**src/rtl/mem_arbiter_if.sv**
```systemverilog
// Bus bundle between the core (fetch + load/store ports), the arbiter and
// the unified single-port memory.
interface mem_arbiter_if #(
    parameter int ADDR_W = 10
);
    logic              if_req;
    logic [31:0]       if_addr;
    logic              if_ready;
    logic [31:0]       if_rdata;

    logic              d_req;
    logic              d_we;
    logic [1:0]        d_size;
    logic              d_unsigned;
    logic [31:0]       d_addr;
    logic [31:0]       d_wdata;
    logic              d_ready;
    logic [31:0]       d_rdata;
    logic              d_misaligned;

    logic              m_en;
    logic [3:0]        m_we;
    logic [ADDR_W-1:0] m_addr;
    logic [31:0]       m_wdata;
    logic [31:0]       m_rdata;

    // Arbiter side
    modport slave (
        input  if_req, if_addr, d_req, d_we, d_size, d_unsigned, d_addr, d_wdata, m_rdata,
        output if_ready, if_rdata, d_ready, d_rdata, d_misaligned, m_en, m_we, m_addr, m_wdata
    );

    // Core + memory side
    modport master (
        output if_req, if_addr, d_req, d_we, d_size, d_unsigned, d_addr, d_wdata, m_rdata,
        input  if_ready, if_rdata, d_ready, d_rdata, d_misaligned, m_en, m_we, m_addr, m_wdata
    );
endinterface

```
**src/rtl/mem_arbiter.sv**
```systemverilog
// Arbiter/sequencer for the unified code/data memory: one access per grant,
// data priority with a bounded run before a waiting fetch is forced in.
//
// state  | meaning
// IDLE   | evaluate grant; misaligned data goes straight to DONE
// ACCESS | m_en high, store lanes driven
// RESP   | capture m_rdata, extend load data
// DONE   | one-cycle ready pulse to the granted requester
module mem_arbiter #(
    parameter int ADDR_W       = 10,
    parameter int MAX_DATA_RUN = 4
) (
    input  logic          clk,
    input  logic          rst,
    mem_arbiter_if.slave  bus
);
    localparam int RUN_W = $clog2(MAX_DATA_RUN + 1);

    typedef enum logic [1:0] {IDLE, ACCESS, RESP, DONE} state_t;

    state_t           state;
    logic [RUN_W-1:0] run_cnt;
    logic             gnt_data;
    logic             lat_we;
    logic             lat_uns;
    logic [1:0]       lat_size;
    logic [1:0]       lat_lo;

    logic             d_misalign;
    logic             take_data;
    logic [3:0]       st_we;
    logic [31:0]      st_wdata;
    logic [7:0]       ld_byte;
    logic [15:0]      ld_half;
    logic [31:0]      ld_data;

    // Address bits outside the word index are intentionally ignored.
    logic unused_addr_bits;
    assign unused_addr_bits = ^{bus.if_addr[31:ADDR_W+2], bus.if_addr[1:0],
                                bus.d_addr[31:ADDR_W+2]};

    // Grant decision, alignment check and store lane steering from the live request.
    always_comb begin
        d_misalign = 1'b0;
        st_we      = 4'b1111;
        st_wdata   = bus.d_wdata;
        case (bus.d_size)
            2'b00: begin
                st_we    = 4'b0001 << bus.d_addr[1:0];
                st_wdata = {4{bus.d_wdata[7:0]}};
            end
            2'b01: begin
                d_misalign = bus.d_addr[0];
                st_we      = 4'b0011 << {bus.d_addr[1], 1'b0};
                st_wdata   = {2{bus.d_wdata[15:0]}};
            end
            2'b10:   d_misalign = |bus.d_addr[1:0];
            default: d_misalign = 1'b1;
        endcase
        // A waiting fetch only preempts data once the run limit is reached.
        take_data = bus.d_req && (!bus.if_req || run_cnt != RUN_W'(MAX_DATA_RUN));
    end

    // Lane select and sign/zero extension of the returned word for loads.
    always_comb begin
        ld_byte = bus.m_rdata[{lat_lo, 3'b000} +: 8];
        ld_half = bus.m_rdata[{lat_lo[1], 4'b0000} +: 16];
        case (lat_size)
            2'b00:   ld_data = {{24{~lat_uns & ld_byte[7]}}, ld_byte};
            2'b01:   ld_data = {{16{~lat_uns & ld_half[15]}}, ld_half};
            default: ld_data = bus.m_rdata;
        endcase
    end

    // Sequencer FSM with all memory and response outputs registered.
    always_ff @(posedge clk or posedge rst) begin
        if (rst) begin
            state            <= IDLE;
            run_cnt          <= '0;
            gnt_data         <= 1'b0;
            lat_we           <= 1'b0;
            lat_uns          <= 1'b0;
            lat_size         <= 2'b00;
            lat_lo           <= 2'b00;
            bus.m_en         <= 1'b0;
            bus.m_we         <= 4'b0000;
            bus.m_addr       <= '0;
            bus.m_wdata      <= '0;
            bus.if_ready     <= 1'b0;
            bus.if_rdata     <= '0;
            bus.d_ready      <= 1'b0;
            bus.d_rdata      <= '0;
            bus.d_misaligned <= 1'b0;
        end else begin
            case (state)
                IDLE: begin
                    if (!bus.if_req) run_cnt <= '0;
                    if (take_data) begin
                        // take_data with if_req high implies run_cnt < MAX, so no overflow.
                        if (bus.if_req) run_cnt <= run_cnt + 1'b1;
                        gnt_data <= 1'b1;
                        lat_we   <= bus.d_we;
                        lat_uns  <= bus.d_unsigned;
                        lat_size <= bus.d_size;
                        lat_lo   <= bus.d_addr[1:0];
                        if (d_misalign) begin
                            bus.d_ready      <= 1'b1;
                            bus.d_misaligned <= 1'b1;
                            bus.d_rdata      <= '0;
                            state            <= DONE;
                        end else begin
                            bus.m_en    <= 1'b1;
                            bus.m_addr  <= bus.d_addr[ADDR_W+1:2];
                            bus.m_we    <= bus.d_we ? st_we : 4'b0000;
                            bus.m_wdata <= st_wdata;
                            state       <= ACCESS;
                        end
                    end else if (bus.if_req) begin
                        run_cnt    <= '0;
                        gnt_data   <= 1'b0;
                        lat_we     <= 1'b0;
                        bus.m_en   <= 1'b1;
                        bus.m_addr <= bus.if_addr[ADDR_W+1:2];
                        bus.m_we   <= 4'b0000;
                        state      <= ACCESS;
                    end
                end
                ACCESS: begin
                    bus.m_en <= 1'b0;
                    bus.m_we <= 4'b0000;
                    state    <= RESP;
                end
                RESP: begin
                    if (gnt_data) begin
                        bus.d_rdata      <= lat_we ? 32'h0 : ld_data;
                        bus.d_ready      <= 1'b1;
                        bus.d_misaligned <= 1'b0;
                    end else begin
                        bus.if_rdata <= bus.m_rdata;
                        bus.if_ready <= 1'b1;
                    end
                    state <= DONE;
                end
                default: begin
                    bus.if_ready     <= 1'b0;
                    bus.d_ready      <= 1'b0;
                    bus.d_misaligned <= 1'b0;
                    state            <= IDLE;
                end
            endcase
        end
    end
endmodule

```
**src/flat_wrapper.sv**
```systemverilog
// flat-port wrapper written by rule: the top's interface ports become plain ports
module mem_arbiter_flat 
#(
    parameter int ADDR_W       = 10,
    parameter int MAX_DATA_RUN = 4
)
  (clk, rst, bus_if_req, bus_if_addr, bus_d_req, bus_d_we, bus_d_size, bus_d_unsigned, bus_d_addr, bus_d_wdata, bus_m_rdata, bus_if_ready, bus_if_rdata, bus_d_ready, bus_d_rdata, bus_d_misaligned, bus_m_en, bus_m_we, bus_m_addr, bus_m_wdata);
  mem_arbiter_if #(.ADDR_W(ADDR_W)) bus_i ();
  input  logic clk;
  input  logic rst;
  input wire logic [$bits(bus_i.if_req)-1:0] bus_if_req;
  input wire logic [$bits(bus_i.if_addr)-1:0] bus_if_addr;
  input wire logic [$bits(bus_i.d_req)-1:0] bus_d_req;
  input wire logic [$bits(bus_i.d_we)-1:0] bus_d_we;
  input wire logic [$bits(bus_i.d_size)-1:0] bus_d_size;
  input wire logic [$bits(bus_i.d_unsigned)-1:0] bus_d_unsigned;
  input wire logic [$bits(bus_i.d_addr)-1:0] bus_d_addr;
  input wire logic [$bits(bus_i.d_wdata)-1:0] bus_d_wdata;
  input wire logic [$bits(bus_i.m_rdata)-1:0] bus_m_rdata;
  output wire logic [$bits(bus_i.if_ready)-1:0] bus_if_ready;
  output wire logic [$bits(bus_i.if_rdata)-1:0] bus_if_rdata;
  output wire logic [$bits(bus_i.d_ready)-1:0] bus_d_ready;
  output wire logic [$bits(bus_i.d_rdata)-1:0] bus_d_rdata;
  output wire logic [$bits(bus_i.d_misaligned)-1:0] bus_d_misaligned;
  output wire logic [$bits(bus_i.m_en)-1:0] bus_m_en;
  output wire logic [$bits(bus_i.m_we)-1:0] bus_m_we;
  output wire logic [$bits(bus_i.m_addr)-1:0] bus_m_addr;
  output wire logic [$bits(bus_i.m_wdata)-1:0] bus_m_wdata;
  assign bus_i.if_req = bus_if_req;
  assign bus_i.if_addr = bus_if_addr;
  assign bus_i.d_req = bus_d_req;
  assign bus_i.d_we = bus_d_we;
  assign bus_i.d_size = bus_d_size;
  assign bus_i.d_unsigned = bus_d_unsigned;
  assign bus_i.d_addr = bus_d_addr;
  assign bus_i.d_wdata = bus_d_wdata;
  assign bus_i.m_rdata = bus_m_rdata;
  assign bus_if_ready = bus_i.if_ready;
  assign bus_if_rdata = bus_i.if_rdata;
  assign bus_d_ready = bus_i.d_ready;
  assign bus_d_rdata = bus_i.d_rdata;
  assign bus_d_misaligned = bus_i.d_misaligned;
  assign bus_m_en = bus_i.m_en;
  assign bus_m_we = bus_i.m_we;
  assign bus_m_addr = bus_i.m_addr;
  assign bus_m_wdata = bus_i.m_wdata;
  mem_arbiter #(.ADDR_W(ADDR_W), .MAX_DATA_RUN(MAX_DATA_RUN)) u_core (.clk(clk), .rst(rst), .bus(bus_i));
endmodule
```
**config.mk**
```make
export PLATFORM = ihp-sg13g2
export DESIGN_NAME = mem_arbiter_flat
export DESIGN_NICKNAME = d
export VERILOG_FILES = /design/src/rtl/mem_arbiter_if.sv /design/src/rtl/mem_arbiter.sv /design/src/flat_wrapper.sv
export SDC_FILE = /design/constraint.sdc
export NUM_CORES = 1
export LEC_CHECK = 0
export BUFFER_PORTS_ARGS = -buffer_cell sg13g2_buf_1
export CAP_MARGIN = 20
export CORE_AREA = 17 17 221 143
export CTS_BUF_LIST = sg13g2_buf_16
export DETAILED_ROUTE_END_ITERATION = 8
export DIE_AREA = 0 0 238 160
export HOLD_SLACK_MARGIN = 0.02
export MAX_ROUTING_LAYER = Metal4
export PLACE_DENSITY = 0.78
export SLEW_MARGIN = 20
export SYNTH_ARGS = -nofsm -noshare
export SYNTH_HDL_FRONTEND = slang
export SYNTH_SLANG_ARGS = --single-unit
export TNS_END_PERCENT = 5
```
**constraint.sdc**
```tcl
create_clock -name clk -period 4.05 [get_ports clk]
set_input_delay 0.81 -clock clk [delete_from_list [all_inputs] [get_ports clk]]
set_output_delay 0.81 -clock clk [all_outputs]
set_load 0.02 [all_outputs]
```
## Yosys cells after proc, flatten, opt, wreduce, memory -nomap -nowiden

Cells that the tools add are included.

| word-level totals | value |
|---|---|
| register bits | 126 |
| output and inout bits | 114 |
| logic and storage cells | 99 |
| input port bits | 136 |

| operators by class | value |
|---|---|
| equal/unequal tests | 13 |
| $add $sub $neg | 1 |
| bitwise operators | 7 |
| reduce and logical (&&, ||, !) cells | 20 |
| shifts and indexed selects | 4 |
| mux-type cells | 38 |

Operators by type and width:

| cell | count |
|---|---|
| one-hot mux 32 bit (2 select lines) | 3 |
| two-way mux 32 bit | 4 |
| variable part select 32 x 6 -> 16 bit | 1 |
| variable part select 32 x 6 -> 8 bit | 1 |
| two-way mux 10 bit | 3 |
| two-way mux 4 bit | 4 |
| one-hot mux 4 bit (2 select lines) | 2 |
| two-way mux 1 bit | 11 |
| one-hot mux 1 bit (3 select lines) | 3 |
| AND reduction 3 bit | 3 |
| AND reduction 2 bit | 4 |
| AND reduction 4 bit | 2 |
| equality test 2 x 1 -> 1 bit (second input constant) | 3 |
| logical NOT 2 bit | 3 |
| two-way mux 2 bit | 3 |
| two-way mux 3 bit | 2 |
| inequality test 2 x 1 -> 1 bit (second input constant) | 3 |
| inequality test 3 bit (second input constant) | 2 |
| one-hot mux 2 bit (3 select lines) | 1 |
| nonzero test 2 bit | 3 |
| NOT 1 bit | 5 |
| equality test 2 bit (second input constant) | 2 |
| inequality test 2 bit (second input constant) | 2 |
| one-hot mux 1 bit (2 select lines) | 2 |
| 9 further kinds | 11 |

## Depth between registers and ports, before layout

Gate-level depths: netlist of run 1.

| logic depth | value |
|---|---|
| depth in word-level cells | 6 |
| mapped depth | 8 |
| depth with buffers taken out | 5 |

## Worst setup path after synthesis of run 1

No wires, ideal clock.

| timing | value |
|---|---|
| path kind | input to register |
| start | in bus_if_req |
| end | reg, netlist name u_core.bus.m_wdata[0] |
| stages on the path | 8 |
| data required time | 3.928 ns |
| arrival | 1.597 ns |
| setup slack | 2.331 ns |
| path buffers | 3 |
| setup time | 0.122 ns |
| path through | nand2b_2 -> o21ai_1 -> buf_4 -> nor2_2 -> and2_1 -> buf_8 -> buf_16 -> mux2_1 |

| on the way | value |
|---|---|
| cells in the longest elaborated chain, start to end | 4 |

Ends and longest elaborated chain:

| what | RTL line | text |
|---|---|---|
| start: declaration | flat_wrapper.sv:11 | `input wire logic [$bits(bus_i.if_req)-1:0] bus_if_req;` |
| logical NOT 1 bit | mem_arbiter.sv:61 | `take_data = bus.d_req && (!bus.if_req \|\| run_cnt != RUN_W'(MAX_DATA_RUN));` |
| logical OR 1 bit | mem_arbiter.sv:61 |  |
| logical AND 1 bit | mem_arbiter.sv:61 |  |
| AND reduction 3 bit (no source line) | n/a |  |

Every way passes these cells.
A chain may end at the register's enable or synchronous reset.

## Worst setup path in the final report of run 1

| timing | value |
|---|---|
| start | in bus_if_req |
| end | reg, netlist name u_core.bus.m_wdata[21] |

| on the way | value |
|---|---|
| cells in the longest elaborated chain, start to end | 4 |

Ends and longest elaborated chain:

| what | RTL line |
|---|---|
| logical NOT 1 bit | mem_arbiter.sv:61 |
| logical OR 1 bit | mem_arbiter.sv:61 |
| logical AND 1 bit | mem_arbiter.sv:61 |
| AND reduction 3 bit (no source line) | n/a |

Every way passes these cells.

==> qor.yml, run 1 <==
sta:
  slew_viol_final: 0
  relSlewSlack_pct: 80.65
  finalCritPeriodShare_pct: 58.89
  drv_fanout: 1
  fin_skew_ps: 4.726
  rsz0062_at_grt: "false"
  setup_tns_ps: 0
  setup_viol: 0
  fin_crit_ps: 2385
  worst_slew_pin_slew_ps: 485.2
  hold_violations: 0
  timing.fmax_mhz: 419.3
drt:
  route.detailed.wl_per_inst_um: 33.29
  drtIter0Drc: 167
  drt-pass1-iter-count: 4
  drt.antenna.violating_nets: 0
  vias_per_cell: 6.082
  wl_um: 27130
  dr_total_vias: 4957
  drc: 0
floorplan:
  die-area_um2: 38080
  tap_cells: 0
  rows: 32
  start_util_pct: 45.19
  die_h_um: 160
  core_um2: 24620
  dieWidth_um: 238
  ios: 250
yosys:
  syn_inst: 535
  synth_nets: 671
  synth_common_cells: "126 x dfrbpq_1, 110 x mux2_1, 50 x a21o_1"
  synth_top_area_share_pct: 55.49
  ys_seq_area_share_pct: 55.49
  synth_area_leaders: "dfrbpq_1 55%, mux2_1 18%, a21o_1 5.7%"
  synth-seq-cells: 126
  syn_avg_cell_area_um2: 20.79
  synth_area_um2: 11120
  yosysMostFrequentCell: "dfrbpq_1"
  yosys.area.top_type: "dfrbpq_1"
  synth_warnings: 1
  ys.flop_type: "dfrbpq_1"
  ys_types: 29
cts:
  postCtsSetupRepairBufs: 0
  cts.sinks: 126
  cts_made_buffers: 49
  cts_root_buffer: "buf_16"
  cts_resized: 0
  h-tree-depth: 5
  clkTransAtPathRegs_ps: 20
  postCtsHoldBufs: 0
  clk_latency_ps: 280
  clockBufferDepth: 3
  cts_tree: "done"
critical_path:
  cp-start-kind: "input port"
  crit_path_start: "bus_if_req"
  critical_path_buf_inv_count: 4
  r2r_end: "u_core.bus.m_wdata[21]$_DFFE_PP0P_"
  path_max_fanout: 8
  path_common_cell: "buf_1"
  arrival_ps: 2540
  cp.depth: 9
  path_cells: "buf_1 -> nand2b_2 -> o21ai_1 -> nor2_2 -> and2_1 -> buf_2 -> buf_1 -> buf_1 -> mux2_1"
  worstReg2RegStart: "u_core.run_cnt[0]$_DFFE_PP0P_"
  r2r_cells: 8
  end_kind: "flop"
  crit_end: "u_core.bus.m_wdata[21]$_DFFE_PP0P_"
  path_class: "in -> reg"
  cpLargestDelayFamily: "buffers and inverters"
  critPathSlowestCell: "nor2_2"
  max_stage_delay_ps: 250
  r2r_setup_slack_ps: 2040
  required_ps: 4210
power_and_ir_drop:
  peakVddDrop_mv: 3.461
  power.density_nw_per_um2: 455.7
  leakage_nw: 740.6
place:
  port_buffers: 207
  hpwl_um: 21240
  globalplace.congestion: 0.7054
  dpl_cell_area_um2: 12610
grt:
  grt_pass1_vias: 5604
  grt_max_degree: 17
  grt_pass1_wl_um: 41100
  overflow: 0
  grt_use_total_pct: 13.18
  antenna_found_initial: 0
layout:
  drive_gt1_share_pct: 6.871
  postLayoutCellArea_um2: 14840
  final.fill_count: 1210
  nets: 951
  syn_to_final_growth_pct: 33.42
  final_util_pct: 60.29
  diodes: 0
outcome:
  violations: "max-fanout violations"
  status: "finished, violations left"
job:
  maxCapViolations: 0
min_path:
  hold_class: "reg -> reg"
  worstHoldPathCells: 2
## placed cells by master (no fill, tap or decap), drive strengths merged, types with 6 or more instances in the layout
cell    count
nand2      41
o21ai      29
nand2b      6
inv        10
nand3       7
and2        8
nor3       12
mux2      110
a22oi      12
nor2       13
a21o       50
nor2b      23
dfrbpq    126
a21oi      36
buf       319
## routing by layer
| layer | track usage (%) | wire [um] | up-vias |
|---|---|---|---|
| Metal1 | - | - | 2552 |
| Metal2 | 21.46 | 13370 | 2322 |
| Metal3 | 16.93 | 13340 | 83 |
| Metal4 | 0 | 418 | 0 |
| Metal5 | - | 0 | - |
## final cells by class
type | instances | area, um^2 | share of cell area (%)
clock buffer | 49 | 2223 | 14.98
sequential | 126 | 6173 | 41.59
clock inverter | 2 | 10.89 | 0.07335
timing repair buffer | 270 | 1961 | 13.22
multi-input combinational | 360 | 4431 | 29.85
inverter | 8 | 43.55 | 0.2934
## worst reg2reg max path, stage by stage, from the launching register on
cell	delay (ps)
dfrbpq_1	210
nand2b_2	110
o21ai_1	210
nor2_2	250
and2_1	240
buf_2	190
buf_1	230
buf_1	250
mux2_1	200
## how the worst min path moves through the flow
| stage | from | to | slack [ps] |
|---|---|---|---|
| after floorplan | u_core.run_cnt[1]$_DFFE_PP0P_ | u_core.run_cnt[1]$_DFFE_PP0P_ | 280 |
| after global placement | u_core.bus.if_ready$_DFFE_PP0P_ | u_core.bus.if_ready$_DFFE_PP0P_ | 280 |
| after detailed placement | u_core.bus.if_ready$_DFFE_PP0P_ | u_core.bus.if_ready$_DFFE_PP0P_ | 280 |
| after CTS | u_core.bus.if_ready$_DFFE_PP0P_ | u_core.bus.if_ready$_DFFE_PP0P_ | 290 |
| after global routing | u_core.bus.if_ready$_DFFE_PP0P_ | u_core.bus.if_ready$_DFFE_PP0P_ | 310 |
| final | u_core.bus.if_ready$_DFFE_PP0P_ | u_core.bus.if_ready$_DFFE_PP0P_ | 290 |
## per-stage QoR
| step | cells | worst slack [ps] | hold slack, ps | total power [mW] |
|---|---|---|---|---|
| after CTS | 815 | 1673 | 294.2 | 6.786 |
| final | 815 | 1665 | 293.4 | 6.764 |
| after floorplan | 535 | 876.5 | 279.9 | 3.867 |
| after global placement | 764 | 1394 | 280.3 | 4.386 |
| after detailed placement | 764 | 1377 | 283.1 | 4.425 |
| after global routing | 815 | 1561 | 313.7 | 7.035 |
## sequential cells by signal, indices dropped and copies added (netlist names), 2 cells and up
name                 cells
u_core.bus.d_rdata      32
u_core.lat_size          2
u_core.bus.m_wdata      32
u_core.run_cnt           3
u_core.bus.m_we          4
u_core.bus.if_rdata     32
u_core.bus.m_addr       10
u_core.lat_lo            2
u_core.state             2
## cell families after synthesis
family	count (synthesis)	share of synthesized area, %
compound gates	127	12.23
flops	126	55.49
simple gates	123	9.656
mux	110	17.94
buf+inv	49	4.681
## power by group
part           internal, mW  switching [mW]
sequential             2.52           0.210
combinational         0.725           0.980
clock                  1.75           0.580
(Power assumes the default switching activity.)
==> run 2: changes to the inputs <==
Settings changed: PLACE_DENSITY 0.78 to 0.81.
Clock period 4.05 ns to 2.1 ns, I/O delays scaled along.
==> run 2 against run 1 <==
  * The flow still finishes with violations (max-fanout violations)
  * Register-to-register slack worse by 1400 ps
  * Wire length rose by 0.47%
  * Non-clock buffer count up 9
  * Global-route usage barely moved
  * Critical path depth decreased by 2
  * Cell count is 1.1% higher
  * Sequential cell count unchanged
  * Count of clock-buffer cells in the layout is the same
  * Critical endpoint is now u_core.bus.m_addr[1]$_DFFE_PP0P_
==> qor.yml, run 2 (synthesis results as in run 1) <==
outcome:
  status: "finished, violations left"
  violations: "max-fanout violations"
layout:
  diodes: 0  # unchanged
  final_util_pct: 60.66  # +0.38 points
  drive_gt1_share_pct: 7.888  # +1.0 points
  fin_cells: 824  # +1.1%
  final_cell_mix: "270 x buf_1, 126 x dfrbpq_1, 110 x mux2_1"
  reg.largest.list: "u_core.bus.d_rdata x32, u_core.bus.if_rdata x32, u_core.bus.m_wdata x32"
  syn_to_final_growth_pct: 34.25
  final.fill_count: 1218  # +0.66%
  final_common_cell: "buf_1"
  nets: 960  # +0.95%
  postLayoutCellArea_um2: 14930  # +0.62%
sta:
  fin_crit_ps: 1456
  finalCritPeriodShare_pct: 69.35
  hold_violations: 0  # unchanged
  fin_skew_ps: 4.421  # -0.3047 ps
  slew_viol_final: 0  # unchanged
  rsz0062_at_grt: "false"
  timing.fmax_mhz: 686.6
  worst_slew_pin_slew_ps: 404.8  # -80.44 ps
  setup_tns_ps: 0  # unchanged
  setup_viol: 0  # unchanged
  relSlewSlack_pct: 83.86  # +3.2 points
  drv_fanout: 1  # unchanged
grt:
  grt_pass1_vias: 5479  # -2.2%
  overflow: 0  # unchanged
  grt_max_degree: 17  # unchanged
  grt_pass1_wl_um: 41160  # +0.16%
  grt_use_total_pct: 13.17  # about the same
  antenna_found_initial: 0  # unchanged
cts:
  cts_root_buffer: "buf_16"
  postCtsSetupRepairBufs: 0  # unchanged
  clkTransAtPathRegs_ps: 20  # about the same
  cts_resized: 0  # unchanged
  cts.sinks: 126  # unchanged
  postCtsHoldBufs: 0  # unchanged
  cts_made_buffers: 49  # unchanged
  clk_latency_ps: 280  # about the same
  clockBufferDepth: 3  # unchanged
  h-tree-depth: 5  # unchanged
  cts_tree: "done"
power_and_ir_drop:
  leakage_nw: 732.3  # -1.1%
  power.density_nw_per_um2: 873.3  # +92%
  peakVddDrop_mv: 12.97  # +270%
drt:
  metal3_length_um: 13020  # -2.4%
  wl_um: 27260  # +0.47%
  drc: 0  # unchanged
  drt-pass1-iter-count: 4  # unchanged
  drt.antenna.violating_nets: 0  # unchanged
  vias_per_cell: 6.081  # about the same
  drtIter0Drc: 228  # +37%
  wl_metal4_um: 629  # +50%
  wl_metal2_um: 13600  # +1.7%
  dr_total_vias: 5011  # +1.1%
  route.detailed.wl_per_inst_um: 33.08  # -0.63%
critical_path:
  required_ps: 2260  # -1950 ps
  path_max_fanout: 8  # unchanged
  critical_path_buf_inv_count: 3  # -1
  path_cells: "buf_1 -> nand2b_2 -> o21ai_1 -> buf_1 -> buf_2 -> mux2_1 -> mux2_1"
  max_stage_delay_ps: 260  # about the same
  cp-start-kind: "input port"
  cpLargestDelayFamily: "buffers and inverters"
  end_kind: "flop"
  path_class: "in -> reg"
  arrival_ps: 1620  # -920 ps
  critPathSlowestCell: "o21ai_1"
floorplan:
  ios: 250  # unchanged
  start_util_pct: 45.19  # unchanged
  dieWidth_um: 238  # unchanged
  die_h_um: 160  # unchanged
  tap_cells: 0  # unchanged
  die-area_um2: 38080  # unchanged
  rows: 32  # unchanged
  core_um2: 24620  # unchanged
place:
  globalplace.congestion: 0.7075  # +0.30%
  dpl_cell_area_um2: 12700  # +0.73%
  port_buffers: 207  # unchanged
  dp_cells: 773  # +1.2%
  hpwl_um: 21800  # +2.6%
job:
  maxCapViolations: 0  # unchanged
min_path:
  hold_class: "reg -> reg"
run 2: cell types whose count changed in the layout (fill, tap and decap cells not counted), sizes merged:
cell / change
buf: +9
run 2: final timing paths:
| kind | startpoint | endpoint | slack, ps | cells past startpoint |
|---|---|---|---|---|
| min in group asynchronous | rst | u_core.bus.if_rdata[16]$_DFFE_PP0P_ | 460 | 2 |
| max in group asynchronous | rst | u_core.bus.m_addr[7]$_DFFE_PP0P_ | 1130 | 5 |
| min reg2reg | u_core.bus.if_ready$_DFFE_PP0P_ | u_core.bus.if_ready$_DFFE_PP0P_ | 300 | 2 |
| min | u_core.bus.if_ready$_DFFE_PP0P_ | u_core.bus.if_ready$_DFFE_PP0P_ | 300 | 2 |
| max reg2reg | u_core.lat_lo[1]$_DFFE_PP0P_ | u_core.bus.d_rdata[2]$_DFFE_PP0P_ | 650 | 8 |
| max | bus_if_req | u_core.bus.m_addr[1]$_DFFE_PP0P_ | 640 | 7 |
run 2: per-layer routing:
layer   track usage [%]  share of wire, %
Metal2            22.24                50
Metal3            16.31                48
Metal4                0               2.3
Metal5                -                 0
run 2: cell type report:
cell class / instances / area [um^2] / share of cell area, %
flip-flops and latches: 126 / 6173 / 41.33
multi-input cells: 360 / 4431 / 29.67
clock buffers: 49 / 2223 / 14.88
repair buffers: 279 / 2052 / 13.74
inverters: 8 / 45.36 / 0.3037
clock inverters: 2 / 10.89 / 0.07290
run 2: power by group:
part	internal (mW)	switching (mW)
sequential	4.86	0.408
clock	3.37	1.09
combinational	1.41	1.90
total	9.65	3.40
run 2: worst min-delay path, delay by kind of cell, from the launching register on:
kind / cells / cell delay, ps
flip-flops: 1 / 170
AO/OA/AOI/OAI: 1 / 50
buffers and inverters: 1 / 30
run 2: through the flow:
step                hold slack [ps]  worst slack, ps  total power, mW
CTS                           291.0            642.1            13.10
global placement              282.3            408.0            8.490
finish                        296.4            643.6            13.04
floorplan                     279.9            368.1            7.442
detailed placement            282.4            361.8            8.584
global route                  316.1            529.1            13.57
==> run 3: changes to the inputs <==
Settings changed: PLACE_DENSITY 0.81 to 0.78.
Clock period 2.1 ns to 1.5 ns, I/O delays scaled along.
==> run 3 against run 2 <==
  * The run still ends with max-fanout violations unresolved
  * Via count increased by 1.5%
  * Count of clock-buffer cells in the layout did not move
  * First-iteration DRC count is 21% lower
  * Power up 40%
  * Critical path depth did not move
  * Utilization increased by 0.64 points
  * Sequential cell count unchanged
==> qor.yml, run 3 (synthesis results as in run 1) <==
floorplan:
  dieWidth_um: 238  # unchanged
  die-area_um2: 38080  # unchanged
  rows: 32  # unchanged
  die_h_um: 160  # unchanged
  ios: 250  # unchanged
  core_um2: 24620  # unchanged
  start_util_pct: 45.19  # unchanged
  tap_cells: 0  # unchanged
cts:
  postCtsSetupRepairBufs: 0  # unchanged
  clockBufferDepth: 3  # unchanged
  cts_root_buffer: "buf_16"
  cts_resized: 0  # unchanged
  cts_made_buffers: 49  # unchanged
  clkTransAtPathRegs_ps: 20  # about the same
  cts.sinks: 126  # unchanged
  cts_tree: "done"
  h-tree-depth: 5  # unchanged
  clk_latency_ps: 280  # about the same
  postCtsHoldBufs: 0  # unchanged
critical_path:
  path_class: "reg -> reg"
  cp-start-kind: "flop"
  path_max_fanout: 8  # unchanged
  end_kind: "flop"
  required_ps: 1660  # -600 ps
  arrival_ps: 1530  # -90 ps
layout:
  reg.largest.list: "u_core.bus.d_rdata x32, u_core.bus.if_rdata x32, u_core.bus.m_wdata x32"
  final_util_pct: 61.31  # +0.64 points
  final_common_cell: "buf_1"
  drive_gt1_share_pct: 9.308  # +1.4 points
  syn_to_final_growth_pct: 35.67
  multi_input_area_um2: 4431  # unchanged
  final.fill_count: 1185  # -2.7%
  final_cell_mix: "271 x buf_1, 126 x dfrbpq_1, 110 x mux2_1"
  diodes: 0  # unchanged
  nets: 974  # +1.5%
  seqCellArea_um2: 6173  # unchanged
grt:
  overflow: 0  # unchanged
  grt_use_total_pct: 13.37  # +0.20 points
  grt_max_degree: 17  # unchanged
  grt_pass1_wl_um: 41710  # +1.3%
  grt_pass1_vias: 5679  # +3.7%
  antenna_found_initial: 0  # unchanged
drt:
  drc: 0  # unchanged
  vias_per_cell: 6.070  # -0.18%
  dr_total_vias: 5087  # +1.5%
  wl_um: 27560  # +1.1%
  route.detailed.wl_per_inst_um: 32.89  # -0.57%
  drtIter0Drc: 181  # -21%
  drt-pass1-iter-count: 4  # unchanged
  wl_metal2_um: 13800  # +1.4%
  metal3_length_um: 13380  # +2.8%
  wl_metal4_um: 377  # -40%
  drt.antenna.violating_nets: 0  # unchanged
sta:
  drv_fanout: 1  # unchanged
  timing.fmax_mhz: 727.9
  worst_slew_pin_slew_ps: 434.7  # +29.89 ps
  relSlewSlack_pct: 82.67  # -1.2 points
  slew_viol_final: 0  # unchanged
  setup_viol: 0  # unchanged
  setup_tns_ps: 0  # unchanged
  fin_crit_ps: 1374
  fin_skew_ps: 8.949  # +4.527 ps
  hold_violations: 0  # unchanged
  holdWs_ps: 227.9  # -68.49 ps
  rsz0062_at_grt: "false"
  finalCritPeriodShare_pct: 91.59
outcome:
  violations: "max-fanout violations"
  status: "finished, violations left"
power_and_ir_drop:
  leakage_nw: 731.7  # about the same
  peakVddDrop_mv: 12.50  # -3.6%
  power.density_nw_per_um2: 1214  # +39%
place:
  hpwl_um: 21420  # -1.8%
  port_buffers: 207  # unchanged
  globalplace.congestion: 0.6970  # -1.5%
job:
  maxCapViolations: 0  # unchanged
min_path:
  hold_class: "in -> reg"
run 3: changes by cell type in the layout (fill, tap and decap cells not counted):
cell	before	now
buf_2	7	18
buf_8	0	2
buf_1	270	271
inv_2	1	0
inv_4	0	1
run 3: path summary, 6_finish.rpt:
path / start / end / slack (ps) / cells past startpoint
setup / recovery: u_core.run_cnt[1]$_DFFE_PP0P_ / u_core.bus.m_addr[2]$_DFFE_PP0P_ / 130 / 7
hold / removal: bus_m_rdata[4] / u_core.bus.if_rdata[4]$_DFFE_PP0P_ / 230 / 2
setup reg to reg: u_core.run_cnt[1]$_DFFE_PP0P_ / u_core.bus.m_addr[2]$_DFFE_PP0P_ / 130 / 7
hold reg to reg: u_core.bus.if_ready$_DFFE_PP0P_ / u_core.bus.if_ready$_DFFE_PP0P_ / 300 / 2
max in group asynchronous: rst / u_core.bus.d_rdata[31]$_DFFE_PP0P_ / 760 / 4
min in group asynchronous: rst / u_core.bus.if_rdata[22]$_DFFE_PP0P_ / 280 / 2
run 3: where the power goes:
| group | internal (mW) | switching (mW) |
|---|---|---|
| Sequential | 6.80 | 0.599 |
| Clock | 4.72 | 1.53 |
| Combinational | 2.02 | 2.65 |
run 3: critical path, cell delays in order, from the launching register on:
cell and delay [ps]:
dfrbpq_1 200, nand2b_1 100, o21ai_1 210, buf_1 140, nor2_2 50, nor2_1 150, buf_2 200, mux2_1 190
run 3: layout make-up:
cell class,count,share of cell area [%]
flip-flops and latches,126,40.90
multi-input cells,360,29.36
clock buffers,49,14.73
repair buffers,293,14.62
inverters,8,0.3246
clock inverters,2,0.07213
run 3: through the flow:
step	power [mW]	cell area, um^2	cells	worst slack [ps]
final	18.32	15090	838	126.1
after global routing	19.05	15090	838	22.30
after CTS	18.39	15090	838	101.1
after detailed placement	12.03	12860	787	12.52
after global placement	11.93	12860	787	41.20
after floorplan	10.41	11130	535	291.3
run 3: per-layer routing:
layer / GRT usage [%] / up-vias / part of all wire [%]
Metal1: - / 2595 / -
Metal2: 22.13 / 2421 / 50
Metal3: 16.90 / 71 / 49
Metal4: 0.01159 / 0 / 1.4
Metal5: - / - / 0
